### src/rtl/call_panel.sv
// call_panel: hall-call request side of the elevator controller.
// Each raw button is synchronised and debounced; a debounced press latches a
// request LED. A service FSM clears a floor's request once the car has stood
// at that floor, door open and not moving, for DWELL_CYCLES consecutive edges.
module call_panel #(
  parameter int DEBOUNCE_CYCLES = 4,
  parameter int DWELL_CYCLES    = 3
) (
  input  logic clk,
  input  logic rst,
  input  logic btn1,
  input  logic btn2,
  input  logic btn3,
  input  logic floor1,
  input  logic floor2,
  input  logic floor3,
  input  logic door,
  input  logic moving,
  output logic led1,
  output logic led2,
  output logic led3,
  output logic pending
);

  localparam logic [7:0] DEB_LIM   = 8'(DEBOUNCE_CYCLES);
  localparam logic [7:0] DWELL_LIM = 8'(DWELL_CYCLES);

  typedef enum logic [1:0] {WAIT = 2'd0, DWELL = 2'd1, HOLD = 2'd2} state_t;

  // Unsigned 8-bit increment that sticks at full scale instead of wrapping.
  function automatic logic [7:0] sat_inc(input logic [7:0] v);
    return (v == 8'hFF) ? v : v + 8'd1;
  endfunction

  // Index of the (single) floor in service.
  function automatic logic [1:0] floor_idx(input logic [2:0] m);
    if (m[2]) return 2'd2;
    if (m[1]) return 2'd1;
    return 2'd0;
  endfunction

  logic [2:0] btn, floors;
  logic [2:0] sync_p0, sync_p1, db;
  logic [7:0] dbc [3];
  logic [2:0] press, svc, sel_mask, absorb, clr, led;
  logic       floor_ok, svc_sel;
  state_t     state;
  logic [1:0] sel;
  logic [7:0] dcnt;

  assign btn      = {btn3, btn2, btn1};
  assign floors   = {floor3, floor2, floor1};
  assign floor_ok = (floors == 3'b001) || (floors == 3'b010) || (floors == 3'b100);
  assign svc      = (floor_ok && door && !moving) ? floors : 3'b000;
  assign sel_mask = 3'b001 << sel;
  assign svc_sel  = |(svc & sel_mask);
  assign absorb   = (state != WAIT) ? (press & sel_mask) : 3'b000;

  // Press event: debounced level is about to rise on this edge.
  always_comb begin
    press = '0;
    for (int i = 0; i < 3; i++)
      press[i] = sync_p1[i] & ~db[i] & (sat_inc(dbc[i]) >= DEB_LIM);
  end

  // Clearing edge for the serviced floor; an absorbed press restarts the dwell instead.
  always_comb begin
    clr = '0;
    if (state == WAIT && (|svc) && (8'd1 >= DWELL_LIM))
      clr = svc;
    else if (state == DWELL && svc_sel && !(|absorb) && (sat_inc(dcnt) >= DWELL_LIM))
      clr = sel_mask;
  end

  // Two-flop synchronisers and per-button stability counters.
  always_ff @(posedge clk or posedge rst) begin
    if (rst) begin
      sync_p0 <= '0;
      sync_p1 <= '0;
      db      <= '0;
      for (int i = 0; i < 3; i++) dbc[i] <= '0;
    end else begin
      sync_p0 <= btn;
      sync_p1 <= sync_p0;
      for (int i = 0; i < 3; i++) begin
        if (sync_p1[i] == db[i]) begin
          dbc[i] <= '0;
        end else if (sat_inc(dbc[i]) >= DEB_LIM) begin
          db[i]  <= sync_p1[i];
          dbc[i] <= '0;
        end else begin
          dbc[i] <= sat_inc(dbc[i]);
        end
      end
    end
  end

  // Service FSM with dwell counter, plus the request latches it clears.
  always_ff @(posedge clk or posedge rst) begin
    if (rst) begin
      state <= WAIT;
      sel   <= 2'd0;
      dcnt  <= '0;
      led   <= '0;
    end else begin
      led <= (led | (press & ~absorb)) & ~clr;
      case (state)
        WAIT: begin
          if (|svc) begin
            sel   <= floor_idx(svc);
            dcnt  <= 8'd1;
            state <= (|clr) ? HOLD : DWELL;
          end else begin
            dcnt <= '0;
          end
        end
        DWELL: begin
          if (!svc_sel) begin
            state <= WAIT;
            dcnt  <= '0;
          end else if (|absorb) begin
            dcnt <= 8'd1;
          end else begin
            dcnt <= sat_inc(dcnt);
            if (|clr) state <= HOLD;
          end
        end
        HOLD: begin
          if (!svc_sel) begin
            state <= WAIT;
            dcnt  <= '0;
          end
        end
        default: begin
          state <= WAIT;
          dcnt  <= '0;
        end
      endcase
    end
  end

  // Summary flag, one cycle behind the request latches.
  always_ff @(posedge clk or posedge rst) begin
    if (rst) pending <= 1'b0;
    else     pending <= |led;
  end

  assign led1 = led[0];
  assign led2 = led[1];
  assign led3 = led[2];

endmodule
### config.mk
export PLATFORM = ihp-sg13g2
export DESIGN_NAME = call_panel
export DESIGN_NICKNAME = d
export VERILOG_FILES = /design/src/rtl/call_panel.sv
export SDC_FILE = /design/constraint.sdc
export NUM_CORES = 1
export LEC_CHECK = 0
export ABC_AREA = 1
export BUFFER_PORTS_ARGS = -buffer_cell sg13g2_buf_4
export CORE_MARGIN = 17
export CORE_UTILIZATION = 50
export CTS_BUF_LIST = sg13g2_buf_8
export CTS_CLUSTER_SIZE = 4
export DETAILED_ROUTE_END_ITERATION = 8
export HOLD_SLACK_MARGIN = 0.03
export PLACE_DENSITY = 0.77
export SLEW_MARGIN = 25
export SYNTH_ARGS = -nofsm -noshare
export SYNTH_HDL_FRONTEND = slang
export SYNTH_SLANG_ARGS = --single-unit
export TNS_END_PERCENT = 50
### constraint.sdc
create_clock -name clk -period 1.3 [get_ports clk]
set_clock_uncertainty 0.15 [all_clocks]
set_input_delay 0.13 -clock clk [delete_from_list [all_inputs] [get_ports clk]]
set_output_delay 0.13 -clock clk [all_outputs]
set_load 0.05 [all_outputs]
### ihp-sg13g2_excerpts/config.mk
# Excerpt of ihp-sg13g2/config.mk
# A value set with ?= is a default, which the design's own settings replace.
export DONT_USE_CELLS += \
sg13g2_lgcp_1 \
sg13g2_sighold \
sg13g2_slgcp_1 \
sg13g2_dfrbp_2
export IO_PLACER_V ?= Metal2
export IO_PLACER_H ?= Metal3
export CORE_MARGIN ?= 17.5
export PLACE_DENSITY ?= 0.65
export MIN_ROUTING_LAYER    ?= Metal2
export MAX_ROUTING_LAYER    ?= Metal5
### ihp-sg13g2_excerpts/tech.lef
# Excerpt of ihp-sg13g2/lef/sg13g2_tech.lef
LAYER Metal1
  TYPE ROUTING ;
  DIRECTION HORIZONTAL ;
  PITCH 0.42 ;
  WIDTH 0.16 ;
END Metal1
LAYER Metal2
  TYPE ROUTING ;
  DIRECTION VERTICAL ;
  PITCH 0.48 ;
  WIDTH 0.20 ;
END Metal2
LAYER Metal3
  TYPE ROUTING ;
  DIRECTION HORIZONTAL ;
  PITCH 0.42 ;
  WIDTH 0.20 ;
END Metal3
LAYER Metal4
  TYPE ROUTING ;
  DIRECTION VERTICAL ;
  PITCH 0.48 ;
  WIDTH 0.20 ;
END Metal4
LAYER Metal5
  TYPE ROUTING ;
  DIRECTION HORIZONTAL ;
  PITCH 0.42 ;
  WIDTH 0.20 ;
END Metal5
# Excerpt of ihp-sg13g2/lef/sg13g2_stdcell.lef
SITE CoreSite
  CLASS CORE ;
  SIZE 0.48 BY 3.78 ;
END CoreSite
### ihp-sg13g2_excerpts/setRC.tcl
# Excerpt of ihp-sg13g2/setRC.tcl
# Resistance in kohm and capacitance in pF, per um of wire. Final timing uses extracted values instead.
set_layer_rc -layer Metal2 -resistance 2.53519E-03 -capacitance 1.69121E-04
set_layer_rc -layer Metal3 -resistance 1.54329E-03 -capacitance 1.82832E-04
set_layer_rc -layer Metal4 -resistance 6.31424E-04 -capacitance 1.66454E-04
set_layer_rc -layer Metal5 -resistance 6.84051E-04 -capacitance 8.57431E-05
set_wire_rc -signal -resistance 2.07259E-03 -capacitance 1.73072E-04
set_wire_rc -clock -resistance 2.48603E-03 -capacitance 1.44812E-04
### ihp-sg13g2_excerpts/cells.lib
/* An excerpt, not the whole library; the values are those that the flow read. It holds, for a
   selection of cell families, the type with the most total area after synthesis of run 1. It also
   covers part of the worst setup path after layout of run 1. Some of that path's arcs have their
   delay table, in full. Everything else is left out. */
/* ihp-sg13g2/lib/sg13g2_stdcell_typ_1p20V_25C.lib */
library (sg13g2_stdcell_typ_1p20V_25C) {
  delay_model : table_lookup;
  capacitive_load_unit (1,pf);
  leakage_power_unit : "1pW";
  time_unit : "1ns";
  voltage_unit : "1V";
  nom_temperature : 25;
  nom_voltage : 1.2;
  operating_conditions (sg13g2_stdcell_typ_1p20V_25C) {
    process : 1;
    temperature : 25;
    voltage : 1.2;
  }
  lu_table_template (TIMING_DELAY_7x7ds1) {
    variable_1 : input_net_transition;
    variable_2 : total_output_net_capacitance;
  }
  cell (sg13g2_buf_4) {
    area : 14.5152;
    pin (X) {
      direction : "output";
      function : "A";
      max_capacitance : 1.2;
      timing () {
        related_pin : "A";
        timing_sense : positive_unate;
        timing_type : combinational;
        cell_fall (TIMING_DELAY_7x7ds1) {
          index_1 ("0.0186, 0.0966, 0.174, 0.3294, 0.6408, 1.263, 2.5074");
          index_2 ("0.001, 0.0936, 0.156, 0.2592, 0.432, 0.72, 1.2");
          values ( \
            "0.0624446, 0.126646, 0.162059, 0.219971, 0.3164, 0.47678, 0.744084", \
            "0.0998451, 0.165055, 0.200625, 0.258456, 0.354944, 0.515315, 0.782426", \
            "0.124525, 0.191821, 0.227359, 0.285247, 0.381483, 0.541902, 0.809068", \
            "0.159644, 0.231784, 0.267445, 0.325087, 0.421314, 0.581694, 0.848629", \
            "0.206049, 0.287523, 0.324136, 0.381138, 0.476863, 0.636349, 0.903047", \
            "0.260422, 0.356317, 0.393672, 0.451581, 0.546171, 0.704788, 0.970741", \
            "0.316414, 0.433542, 0.476436, 0.536923, 0.632485, 0.792146, 1.05667" \
          );
        }
      }
    }
    pin (A) {
      direction : "input";
      capacitance : 0.00370215;
    }
  }
  cell (sg13g2_dfrbpq_1) {
    area : 48.9888;
    cell_leakage_power : 510.516;
    pin (Q) {
      direction : "output";
      function : "IQ";
      max_capacitance : 0.3;
    }
    pin (CLK) {
      direction : "input";
      capacitance : 0.00276968;
    }
    pin (D) {
      direction : "input";
      capacitance : 0.00141962;
    }
    pin (RESET_B) {
      direction : "input";
      capacitance : 0.00508666;
    }
    ff (IQ,IQN) {
      clear : "RESET_B'";
      clocked_on : "CLK";
      next_state : "D";
    }
  }
  cell (sg13g2_dfrbpq_2) {
    area : 50.8032;
    pin (Q) {
      direction : "output";
      function : "IQ";
      max_capacitance : 0.6;
      timing () {
        related_pin : "CLK";
        timing_sense : non_unate;
        timing_type : rising_edge;
        cell_rise (TIMING_DELAY_7x7ds1) {
          index_1 ("0.0186, 0.0966, 0.174, 0.3294, 0.6408, 1.263, 2.5074");
          index_2 ("0.001, 0.0468, 0.078, 0.1296, 0.216, 0.36, 0.6");
          values ( \
            "0.167479, 0.239245, 0.282804, 0.354412, 0.474129, 0.673521, 1.006", \
            "0.205028, 0.276785, 0.320311, 0.392013, 0.511729, 0.711206, 1.04357", \
            "0.230715, 0.302456, 0.345941, 0.417511, 0.537241, 0.736556, 1.0695", \
            "0.269105, 0.340814, 0.384362, 0.455974, 0.575667, 0.774967, 1.10725", \
            "0.3243, 0.396061, 0.439583, 0.511148, 0.630938, 0.830225, 1.16242", \
            "0.400433, 0.47233, 0.515871, 0.587529, 0.707205, 0.906748, 1.23883", \
            "0.502744, 0.575123, 0.618683, 0.690349, 0.810033, 1.00941, 1.34157" \
          );
        }
      }
    }
    pin (CLK) {
      direction : "input";
      capacitance : 0.00277906;
    }
    pin (D) {
      direction : "input";
      capacitance : 0.00142328;
    }
    pin (RESET_B) {
      direction : "input";
      capacitance : 0.00513072;
    }
    ff (IQ,IQN) {
      clear : "RESET_B'";
      clocked_on : "CLK";
      next_state : "D";
    }
  }
  cell (sg13g2_inv_1) {
    area : 5.4432;
    cell_leakage_power : 63.0032;
    pin (Y) {
      direction : "output";
      function : "!(A)";
      max_capacitance : 0.3;
    }
    pin (A) {
      direction : "input";
      capacitance : 0.00286745;
    }
  }
  cell (sg13g2_nor2_1) {
    area : 7.2576;
    cell_leakage_power : 82.9235;
    pin (Y) {
      direction : "output";
      function : "!(A+B)";
      max_capacitance : 0.3;
    }
    pin (A) {
      direction : "input";
      capacitance : 0.00304068;
    }
    pin (B) {
      direction : "input";
      capacitance : 0.00291906;
    }
  }
  cell (sg13g2_nor2_2) {
    area : 10.8864;
    pin (Y) {
      direction : "output";
      function : "!(A+B)";
      max_capacitance : 0.3;
      timing () {
        related_pin : "B";
        timing_sense : negative_unate;
        timing_type : combinational;
        cell_rise (TIMING_DELAY_7x7ds1) {
          index_1 ("0.0186, 0.0966, 0.174, 0.3294, 0.6408, 1.263, 2.5074");
          index_2 ("0.001, 0.0234, 0.039, 0.0648, 0.108, 0.18, 0.3");
          values ( \
            "0.0310609, 0.0993172, 0.144975, 0.219761, 0.344584, 0.552478, 0.899323", \
            "0.0515849, 0.133242, 0.179925, 0.255235, 0.380412, 0.588677, 0.935714", \
            "0.062146, 0.161613, 0.212425, 0.289809, 0.415365, 0.623506, 0.970105", \
            "0.0767924, 0.204997, 0.266687, 0.354271, 0.486423, 0.696637, 1.04305", \
            "0.0960221, 0.26652, 0.346924, 0.456857, 0.612191, 0.839146, 1.19266", \
            "0.121341, 0.34647, 0.454533, 0.599503, 0.797765, 1.07213, 1.46405", \
            "0.153764, 0.45101, 0.594452, 0.790402, 1.05603, 1.41106, 1.90204" \
          );
        }
      }
    }
    pin (A) {
      direction : "input";
      capacitance : 0.00580332;
    }
    pin (B) {
      direction : "input";
      capacitance : 0.00560432;
    }
  }
  cell (sg13g2_o21ai_1) {
    area : 9.072;
    cell_leakage_power : 126.64;
    pin (Y) {
      direction : "output";
      function : "!((A1+A2)*B1)";
      max_capacitance : 0.3;
    }
    pin (A1) {
      direction : "input";
      capacitance : 0.00337155;
    }
    pin (A2) {
      direction : "input";
      capacitance : 0.0033406;
    }
    pin (B1) {
      direction : "input";
      capacitance : 0.00320963;
    }
  }
}
### Cells and area after synthesis of run 1, for the excerpt's cell types

Instances and area
* dfrbpq_1: number 31, area 1518.7 sq um
* nor2_1: number 22, area 159.7 sq um
* o21ai_1: number 17, area 154.2 sq um
* inv_1: number 28, area 152.4 sq um
* nor2_2: number 6, area 65.3 sq um
* other types (15): number 65, area 618.7 sq um
* all cells: number 169, area 2668.9 sq um

### Worst setup path after layout of run 1, arc by arc

With extracted wires. A load is pins plus wire; the timer also models wire resistance, so a delay can differ from the table's value at that load.

* path type: register to register
* clock arrival at the launching flip-flop: 0.1662 ns

Arcs
* dfrbpq_2: timing arc CLK -> Q, transitions rise -> rise, wire delay to the input 0.0000 ns, input slew 0.0252 ns, fanout 4, load 0.0146 pF, arc delay 0.1918 ns
* nand3_1: timing arc C -> Y, transitions rise -> fall, wire delay to the input 0.0002 ns, input slew 0.0428 ns, fanout 1, load 0.0067 pF, arc delay 0.0998 ns
* buf_4: timing arc A -> X, transitions fall -> fall, wire delay to the input 0.0001 ns, input slew 0.0798 ns, fanout 3, load 0.0193 pF, arc delay 0.1046 ns
* buf_1: timing arc A -> X, transitions fall -> fall, wire delay to the input 0.0003 ns, input slew 0.0307 ns, fanout 1, load 0.0074 pF, arc delay 0.0736 ns
* xnor2_1: timing arc B -> Y, transitions fall -> rise, wire delay to the input 0.0001 ns, input slew 0.0323 ns, fanout 2, load 0.0121 pF, arc delay 0.1188 ns
* nand2_1: timing arc A -> Y, transitions rise -> fall, wire delay to the input 0.0002 ns, input slew 0.1299 ns, fanout 1, load 0.0071 pF, arc delay 0.0919 ns
* nor2_2: timing arc B -> Y, transitions fall -> rise, wire delay to the input 0.0001 ns, input slew 0.0684 ns, fanout 1, load 0.0036 pF, arc delay 0.0532 ns
* nand2_1: timing arc A -> Y, transitions rise -> fall, wire delay to the input 0.0000 ns, input slew 0.0420 ns, fanout 1, load 0.0070 pF, arc delay 0.0636 ns
* nor2_2: timing arc A -> Y, transitions fall -> rise, wire delay to the input 0.0001 ns, input slew 0.0587 ns, fanout 1, load 0.0070 pF, arc delay 0.0703 ns
* nand2_2: timing arc A -> Y, transitions rise -> fall, wire delay to the input 0.0000 ns, input slew 0.0519 ns, fanout 1, load 0.0071 pF, arc delay 0.0513 ns
* nand2_2: timing arc A -> Y, transitions fall -> rise, wire delay to the input 0.0001 ns, input slew 0.0389 ns, fanout 5, load 0.0219 pF, arc delay 0.0582 ns
* buf_1: timing arc A -> X, transitions rise -> rise, wire delay to the input 0.0002 ns, input slew 0.0602 ns, fanout 1, load 0.0085 pF, arc delay 0.0894 ns
* nand2_2: timing arc A -> Y, transitions rise -> fall, wire delay to the input 0.0001 ns, input slew 0.0442 ns, fanout 1, load 0.0039 pF, arc delay 0.0414 ns

* data arrival time: 1.2756 ns
* required time: 1.1972 ns
* path slack: -0.0785 ns

==> out/results.ini, run 1 <==
[power_and_ir_drop]
power.total_mw = 2.71
p_leak_nw = 117
ir_drop_mv = 6.29
power_density_mw_per_mm2 = 783

[clock_network]
worstSkewPairLatency_ns = 0.17
clkSinkCount = 31
cts_max_level = 3
cts.path.max_buffers = 2
path_clk_slew_ns = 0.03
clock-root-buffer = buf_8
cts-buffers-inserted = 9
tritoncts = built

[global_routing]
grt_util_all_layers_pct = 5.99
grt_pass1_wl_um = 7320
grt_max_degree = 9
antenna_found_initial = 0
grt_pass1_vias = 1274
overflow = 0

[logic_synthesis]
synth_comb_area_leader = simple AND/OR/NAND/NOR gates
synth_xor_area_share_pct = 3.81
synth_cell_types = 20
synth_mux_area_share_pct = 0
synth_fp_nets = 179
ys_seq_area_share_pct = 56.9
synth_top_area_share_pct = 56.9
yosysWarnings = 1
syn_area_per_cell_um2 = 15.8
netlist_area_mm2 = 0.00267
synth-simple-area-share_pct = 23.5
synth_area_leaders = dfrbpq_1 57%, nor2_1 6.0%, o21ai_1 5.8%
ys_seq_elements = 31
synth-compound-area-share_pct = 9.58
yosys.area.top_type = dfrbpq_1
synth_cells = 169

[sta]
tightest_slew_ns = 0.226
setup_slack_ns = -0.0785
drv_fanout = 0
finalSetupViolations = 8
hold_viol = 0
period_share_pct = 106
tns_ns = -0.387
slew_headroom_pct = 91.0
slew_violations = 0
min_period_ns = 1.38
rsz0062_at_grt = true
fmax_ghz = 0.725

[critical_path]
r2r-end = state[1]
cp-start-kind = register
timing.rr.start = dcnt[1]
ff2ff_setup_slack_ns = -0.08
critPathCaptureType = register
cp_max_fo = 5
max_stage_delay_ns = 0.19
worstPathCellList = nand3_1 > buf_4 > buf_1 > xnor2_1 > nand2_1 > nor2_2 > nand2_1 > nor2_2 > nand2_2 > nand2_2 > buf_1 > nand2_2
timing.critical_path.required_ns = 1.20
cp_slowest_cell = dfrbpq_2
crit_family = simple AND/OR/NAND/NOR gates
r2r_cells = 12
worst-path-buf-inv = 3
setup.worst_path.class = reg -> reg
path_common_cell = nand2_2
critPathArrivalTime_ns = 1.28

[routing]
vias = 1271
metal2Wirelength_um = 2780
route.detailed.drc = 0
metal3WireLength_um = 1580
routed_wirelength_um = 4560
dr.pass1.iters = 4
wl_metal4_um = 175
drt-vias-per-instance = 5.57
first_iter_violations = 62
ant_nets = 0
wl_per_cell_um = 20.0

[hold_path]
hold_class = reg -> reg
worstHoldStart = sync_p0[2]
min_to = sync_p1[2]
holdPathStages = 0

[floorplan]
ios = 14
std_cell_rows = 18
die_w_um = 107
tap_cells = 0
start_util_pct = 54.1
dieArea_mm2 = 0.0115
die_h_um = 107
coreArea_mm2 = 0.00493

[status]
failed_checks = negative setup slack
status = finished, violations left

[cells_and_area]
antennaDiodeCount = 0
drive_gt1_share_pct = 24.6
area.growth.synth_to_final_pct = 29.5
nNetsFinal = 239
final_cells = 228
fillers = 230
mostFrequentLayoutCells = 28 x inv_1, 28 x buf_1, 27 x dfrbpq_1
design_area_mm2 = 0.00346

[placement]
post-dp-hpwl_um = 3170
dpl_cell_area_mm2 = 0.00297
port_buffers = 13
post-place-cells = 197
pre_cts_ws_ns = -0.0535
place.gp.congestion = 0.464

[run]
cap_violations = 0

## state kept, by name, indices dropped and copies added (netlist names)
signal,count
dbc,6
sync_p1,3
state,2
led,3
dcnt,8
db,3
pending,1
sync_p0,3
sel,2
## power by group
| part | internal (mW) | switching (mW) |
|---|---|---|
| logic | 0.155 | 0.200 |
| registers | 1.50 | 0.0884 |
| clock network | 0.508 | 0.251 |
## layer usage
layer,share of wire [%],track usage (%),vias to the layer above
Metal2,61,16.5,554
Metal5,0.53,0,-
Metal4,3.8,0.128,3
Metal3,35,8.34,33
Metal1,-,-,681
## what timing repair did
item / 4_1_cts / 5_1_grt
hold endpoints to repair: 5 / 0
pin swaps: 2 / 17
setup buffers: 3 / 13
resized for setup: 0 / 20
hold buffers: 5 / 0
setup endpoints to repair: 10 / 13
## through the flow
stage                     hold WS (ns)  utilization [%]
after global routing            0.0493             70.1
after CTS                       0.0442             66.9
after global placement          0.0347             60.2
after floorplan                 0.0122                -
after detailed placement        0.0370             60.2
final                           0.0444             70.1
## worst max-delay path by stage
stage                    end  slack, ns  startpoint  depth (start not counted)
detailed placement   dcnt[1]      -0.05     dcnt[1]                          7
floorplan             led[0]       0.06     dcnt[1]                          9
finish              state[1]      -0.08     dcnt[1]                         12
CTS                  dcnt[4]      0.003     dcnt[1]                          8
global placement    state[0]       0.02     dcnt[1]                         10
global route        state[1]      -0.16     dcnt[1]                         12
## cell families (layout without fill, tap and decap cells)
kind of cell	Yosys count	after routing
XOR/XNOR	7	7
AO/OA/AOI/OAI	28	28
buffers and inverters	30	89
AND/OR/NAND/NOR	73	73
flip-flops	31	31
## final cells by class
type / instances / area [um2] / share of cell area [%]
inverter: 29 / 165 / 4.78
timing repair buffer: 50 / 515 / 14.9
clock buffer: 9 / 212 / 6.14
sequential: 31 / 1530 / 44.1
clock inverter: 1 / 5.44 / 0.157
multi-input combinational: 108 / 1030 / 29.9
## synthesized netlist by cell type
cell / number
dfrbpq_1: 31
buf_1: 1
a21oi_1: 10
nor3_1: 4
and2_2: 1
inv_1: 28
nor3_2: 2
nand3_1: 9
nor2_1: 22
nor2_2: 6
a22oi_1: 1
nand2b_1: 3
nand2_2: 2
inv_2: 1
xor2_1: 3
nand2_1: 20
nand4_1: 3
o21ai_1: 17
nand3b_1: 1
xnor2_1: 4
No activity file was read; power rests on OpenSTA's default activity.
==> run 2: changes to the inputs <==
--- a/config.mk
+++ b/config.mk
@@ -6,14 +6,14 @@
 export NUM_CORES = 1
 export LEC_CHECK = 0
 export ABC_AREA = 1
-export BUFFER_PORTS_ARGS = -buffer_cell sg13g2_buf_4
-export CORE_MARGIN = 17
+export CORE_MARGIN = 24
 export CORE_UTILIZATION = 50
 export CTS_BUF_LIST = sg13g2_buf_8
 export CTS_CLUSTER_SIZE = 4
 export DETAILED_ROUTE_END_ITERATION = 8
+export DONT_BUFFER_PORTS = 1
 export HOLD_SLACK_MARGIN = 0.03
-export PLACE_DENSITY = 0.77
+export PLACE_DENSITY = 0.74
 export SLEW_MARGIN = 25
 export SYNTH_ARGS = -nofsm -noshare
 export SYNTH_HDL_FRONTEND = slang
==> run 2 against run 1 <==
The flow still finishes with violations (negative setup slack); combinational power shrank 15%; via count shrank 6.9%; core utilization shrank 5.2 points; count of clock-buffer cells in the layout is the same; sequential share of layout area grew 3.3 points; register-to-register slack gained 0.04 ns; critical path type unchanged; first-iteration DRC count grew 19%; sequential power is essentially flat; largest cell class unchanged; critical path depth shrank 2; setup slack gained 0.035 ns; wire length shrank 9.4%; clock power grew 1%.
==> out/results.ini, run 2 (synthesis results as in run 1) <==
[floorplan]
ios = 14
dieArea_mm2 = 0.0147
std_cell_rows = 18
die_h_um = 121
tap_cells = 0
start_util_pct = 53.8
die_w_um = 121
coreArea_mm2 = 0.00496

[critical_path]
critPathCaptureType = register
critPathArrivalTime_ns = 1.24
cp-start-kind = register
ff2ff_setup_slack_ns = -0.04
setup.worst_path.class = reg -> reg
r2r_cells = 10
cp_max_fo = 5
timing.critical_path.required_ns = 1.19
timing.rr.start = dcnt[2]
r2r-end = state[0]

[routing]
first_iter_violations = 74
wl_per_cell_um = 19.8
wl_metal4_um = 121
dr.pass1.iters = 4
ant_nets = 0
vias = 1183
metal2Wirelength_um = 2360
route.detailed.drc = 0
routed_wirelength_um = 4130
drt-vias-per-instance = 5.66
metal3WireLength_um = 1640

[sta]
hold_viol = 0
tightest_slew_ns = 0.240
fmax_ghz = 0.744
rsz0062_at_grt = true
slew_headroom_pct = 90.4
whs_ns = 0.0353
finalSetupViolations = 6
setup_slack_ns = -0.0434
min_period_ns = 1.34
drv_fanout = 0
slew_violations = 0
period_share_pct = 103

[global_routing]
globalRoutemetal4Util_pct = 0.195
overflow = 0
antenna_found_initial = 0
grt_pass1_vias = 1211
use_metal3_pct = 6.45
grt_pass1_wl_um = 6760
globalRoute.busiestLayer = Metal2
grt_util_all_layers_pct = 4.27
gr-usage-metal2_pct = 11.0
grt_max_degree = 9

[placement]
place.gp.congestion = 0.475
dpl_cell_area_mm2 = 0.00280
post-dp-hpwl_um = 2990
port_buffers = 0
post-place-cells = 184

[clock_network]
worstSkewPairLatency_ns = 0.17
cts.path.max_buffers = 2
cts-buffers-inserted = 9
clkSinkCount = 31
tritoncts = built
path_clk_slew_ns = 0.03
clock-root-buffer = buf_8
cts_max_level = 3

[power_and_ir_drop]
ir_drop_mv = 5.93
power.total_mw = 2.65
p_leak_nw = 129
power_density_mw_per_mm2 = 824

[cells_and_area]
final_common_cell = inv_1
final_cells = 209
top_regs = dcnt x8, dbc x6
nNetsFinal = 220
antennaDiodeCount = 0
drive_gt1_share_pct = 18.7
mostFrequentLayoutCells = 29 x inv_1, 27 x dfrbpq_1, 23 x buf_1
area.growth.synth_to_final_pct = 20.6
utilization_pct = 64.8
fillers = 246
design_area_mm2 = 0.00322
largest-register = dcnt
largest_reg_flops = 8

[status]
status = finished, violations left
failed_checks = negative setup slack

[hold_path]
hold_class = in -> async

[run]
cap_violations = 0

==> run 2: cell count changes in the layout (fill, tap and decap cells not counted), moves of 2 or more <==
| cell | change |
|---|---|
| nor2_2 | +2 |
| buf_1 | -5 |
| nand2_1 | +4 |
| nor2_1 | -2 |
| nand2_2 | -4 |
| buf_4 | -14 |
==> run 2: metal layers <==
| layer | vias up | part of all wire [%] |
|---|---|---|
| Metal5 | - | 0 |
| Metal4 | 0 | 2.9 |
| Metal3 | 31 | 40 |
| Metal2 | 506 | 57 |
| Metal1 | 646 | - |
==> run 2: final cells by class <==
type	instances	area [um2]	area share [%]
clock inverters	1	5.44	0.169
repair buffers	31	290	9.02
flip-flops and latches	31	1530	47.4
multi-input cells	108	1030	31.8
clock buffers	9	212	6.60
inverters	29	160	4.96
==> run 2: worst max-delay path by stage <==
stage               startpoint  endpoint  slack, ns  cells past startpoint
floorplan              dcnt[1]    led[0]       0.06                      9
global placement       dcnt[1]  state[0]       0.02                     10
detailed placement     dcnt[1]  state[0]      -0.06                     10
CTS                    dcnt[0]  state[0]      -0.03                     10
global route           dcnt[1]    led[1]      -0.16                     10
finish                 dcnt[2]  state[0]      -0.04                     10
==> run 2: repair_timing <==
| action | CTS | global route |
|---|---|---|
| setup buffers | 8 | 2 |
| hold buffers | 5 | 0 |
| gates resized for setup | 4 | 11 |
| pin swaps | 7 | 5 |
| hold endpoints to repair | 5 | 0 |
| endpoints found under the setup margin | 5 | 13 |
==> run 2: where the power goes <==
group          internal [mW]  switching (mW)  total (mW)
Combinational          0.126           0.176       0.302
Sequential              1.50          0.0817        1.58
Clock                  0.508           0.258       0.767
==> run 2: stage by stage <==
step / setup TNS, ns / setup WS (ns)
6_report: -0.167 / -0.0434
3_5_place_dp: -0.162 / -0.0586
3_3_place_gp: 0 / 0.0198
2_1_floorplan: 0 / 0.0589
5_1_grt: -1.24 / -0.159
4_1_cts: -0.103 / -0.0268
==> run 2: critical path, cell delays in order, from the launching register on <==
cell and delay, ns:
dfrbpq_1 0.19, nand3_1 0.14, buf_1 0.11, nor2_2 0.06, nand3_1 0.12, nor3_2 0.13
a21oi_1 0.06, nand2_1 0.05, nand2_2 0.10, nand3_1 0.06, nand2_1 0.05
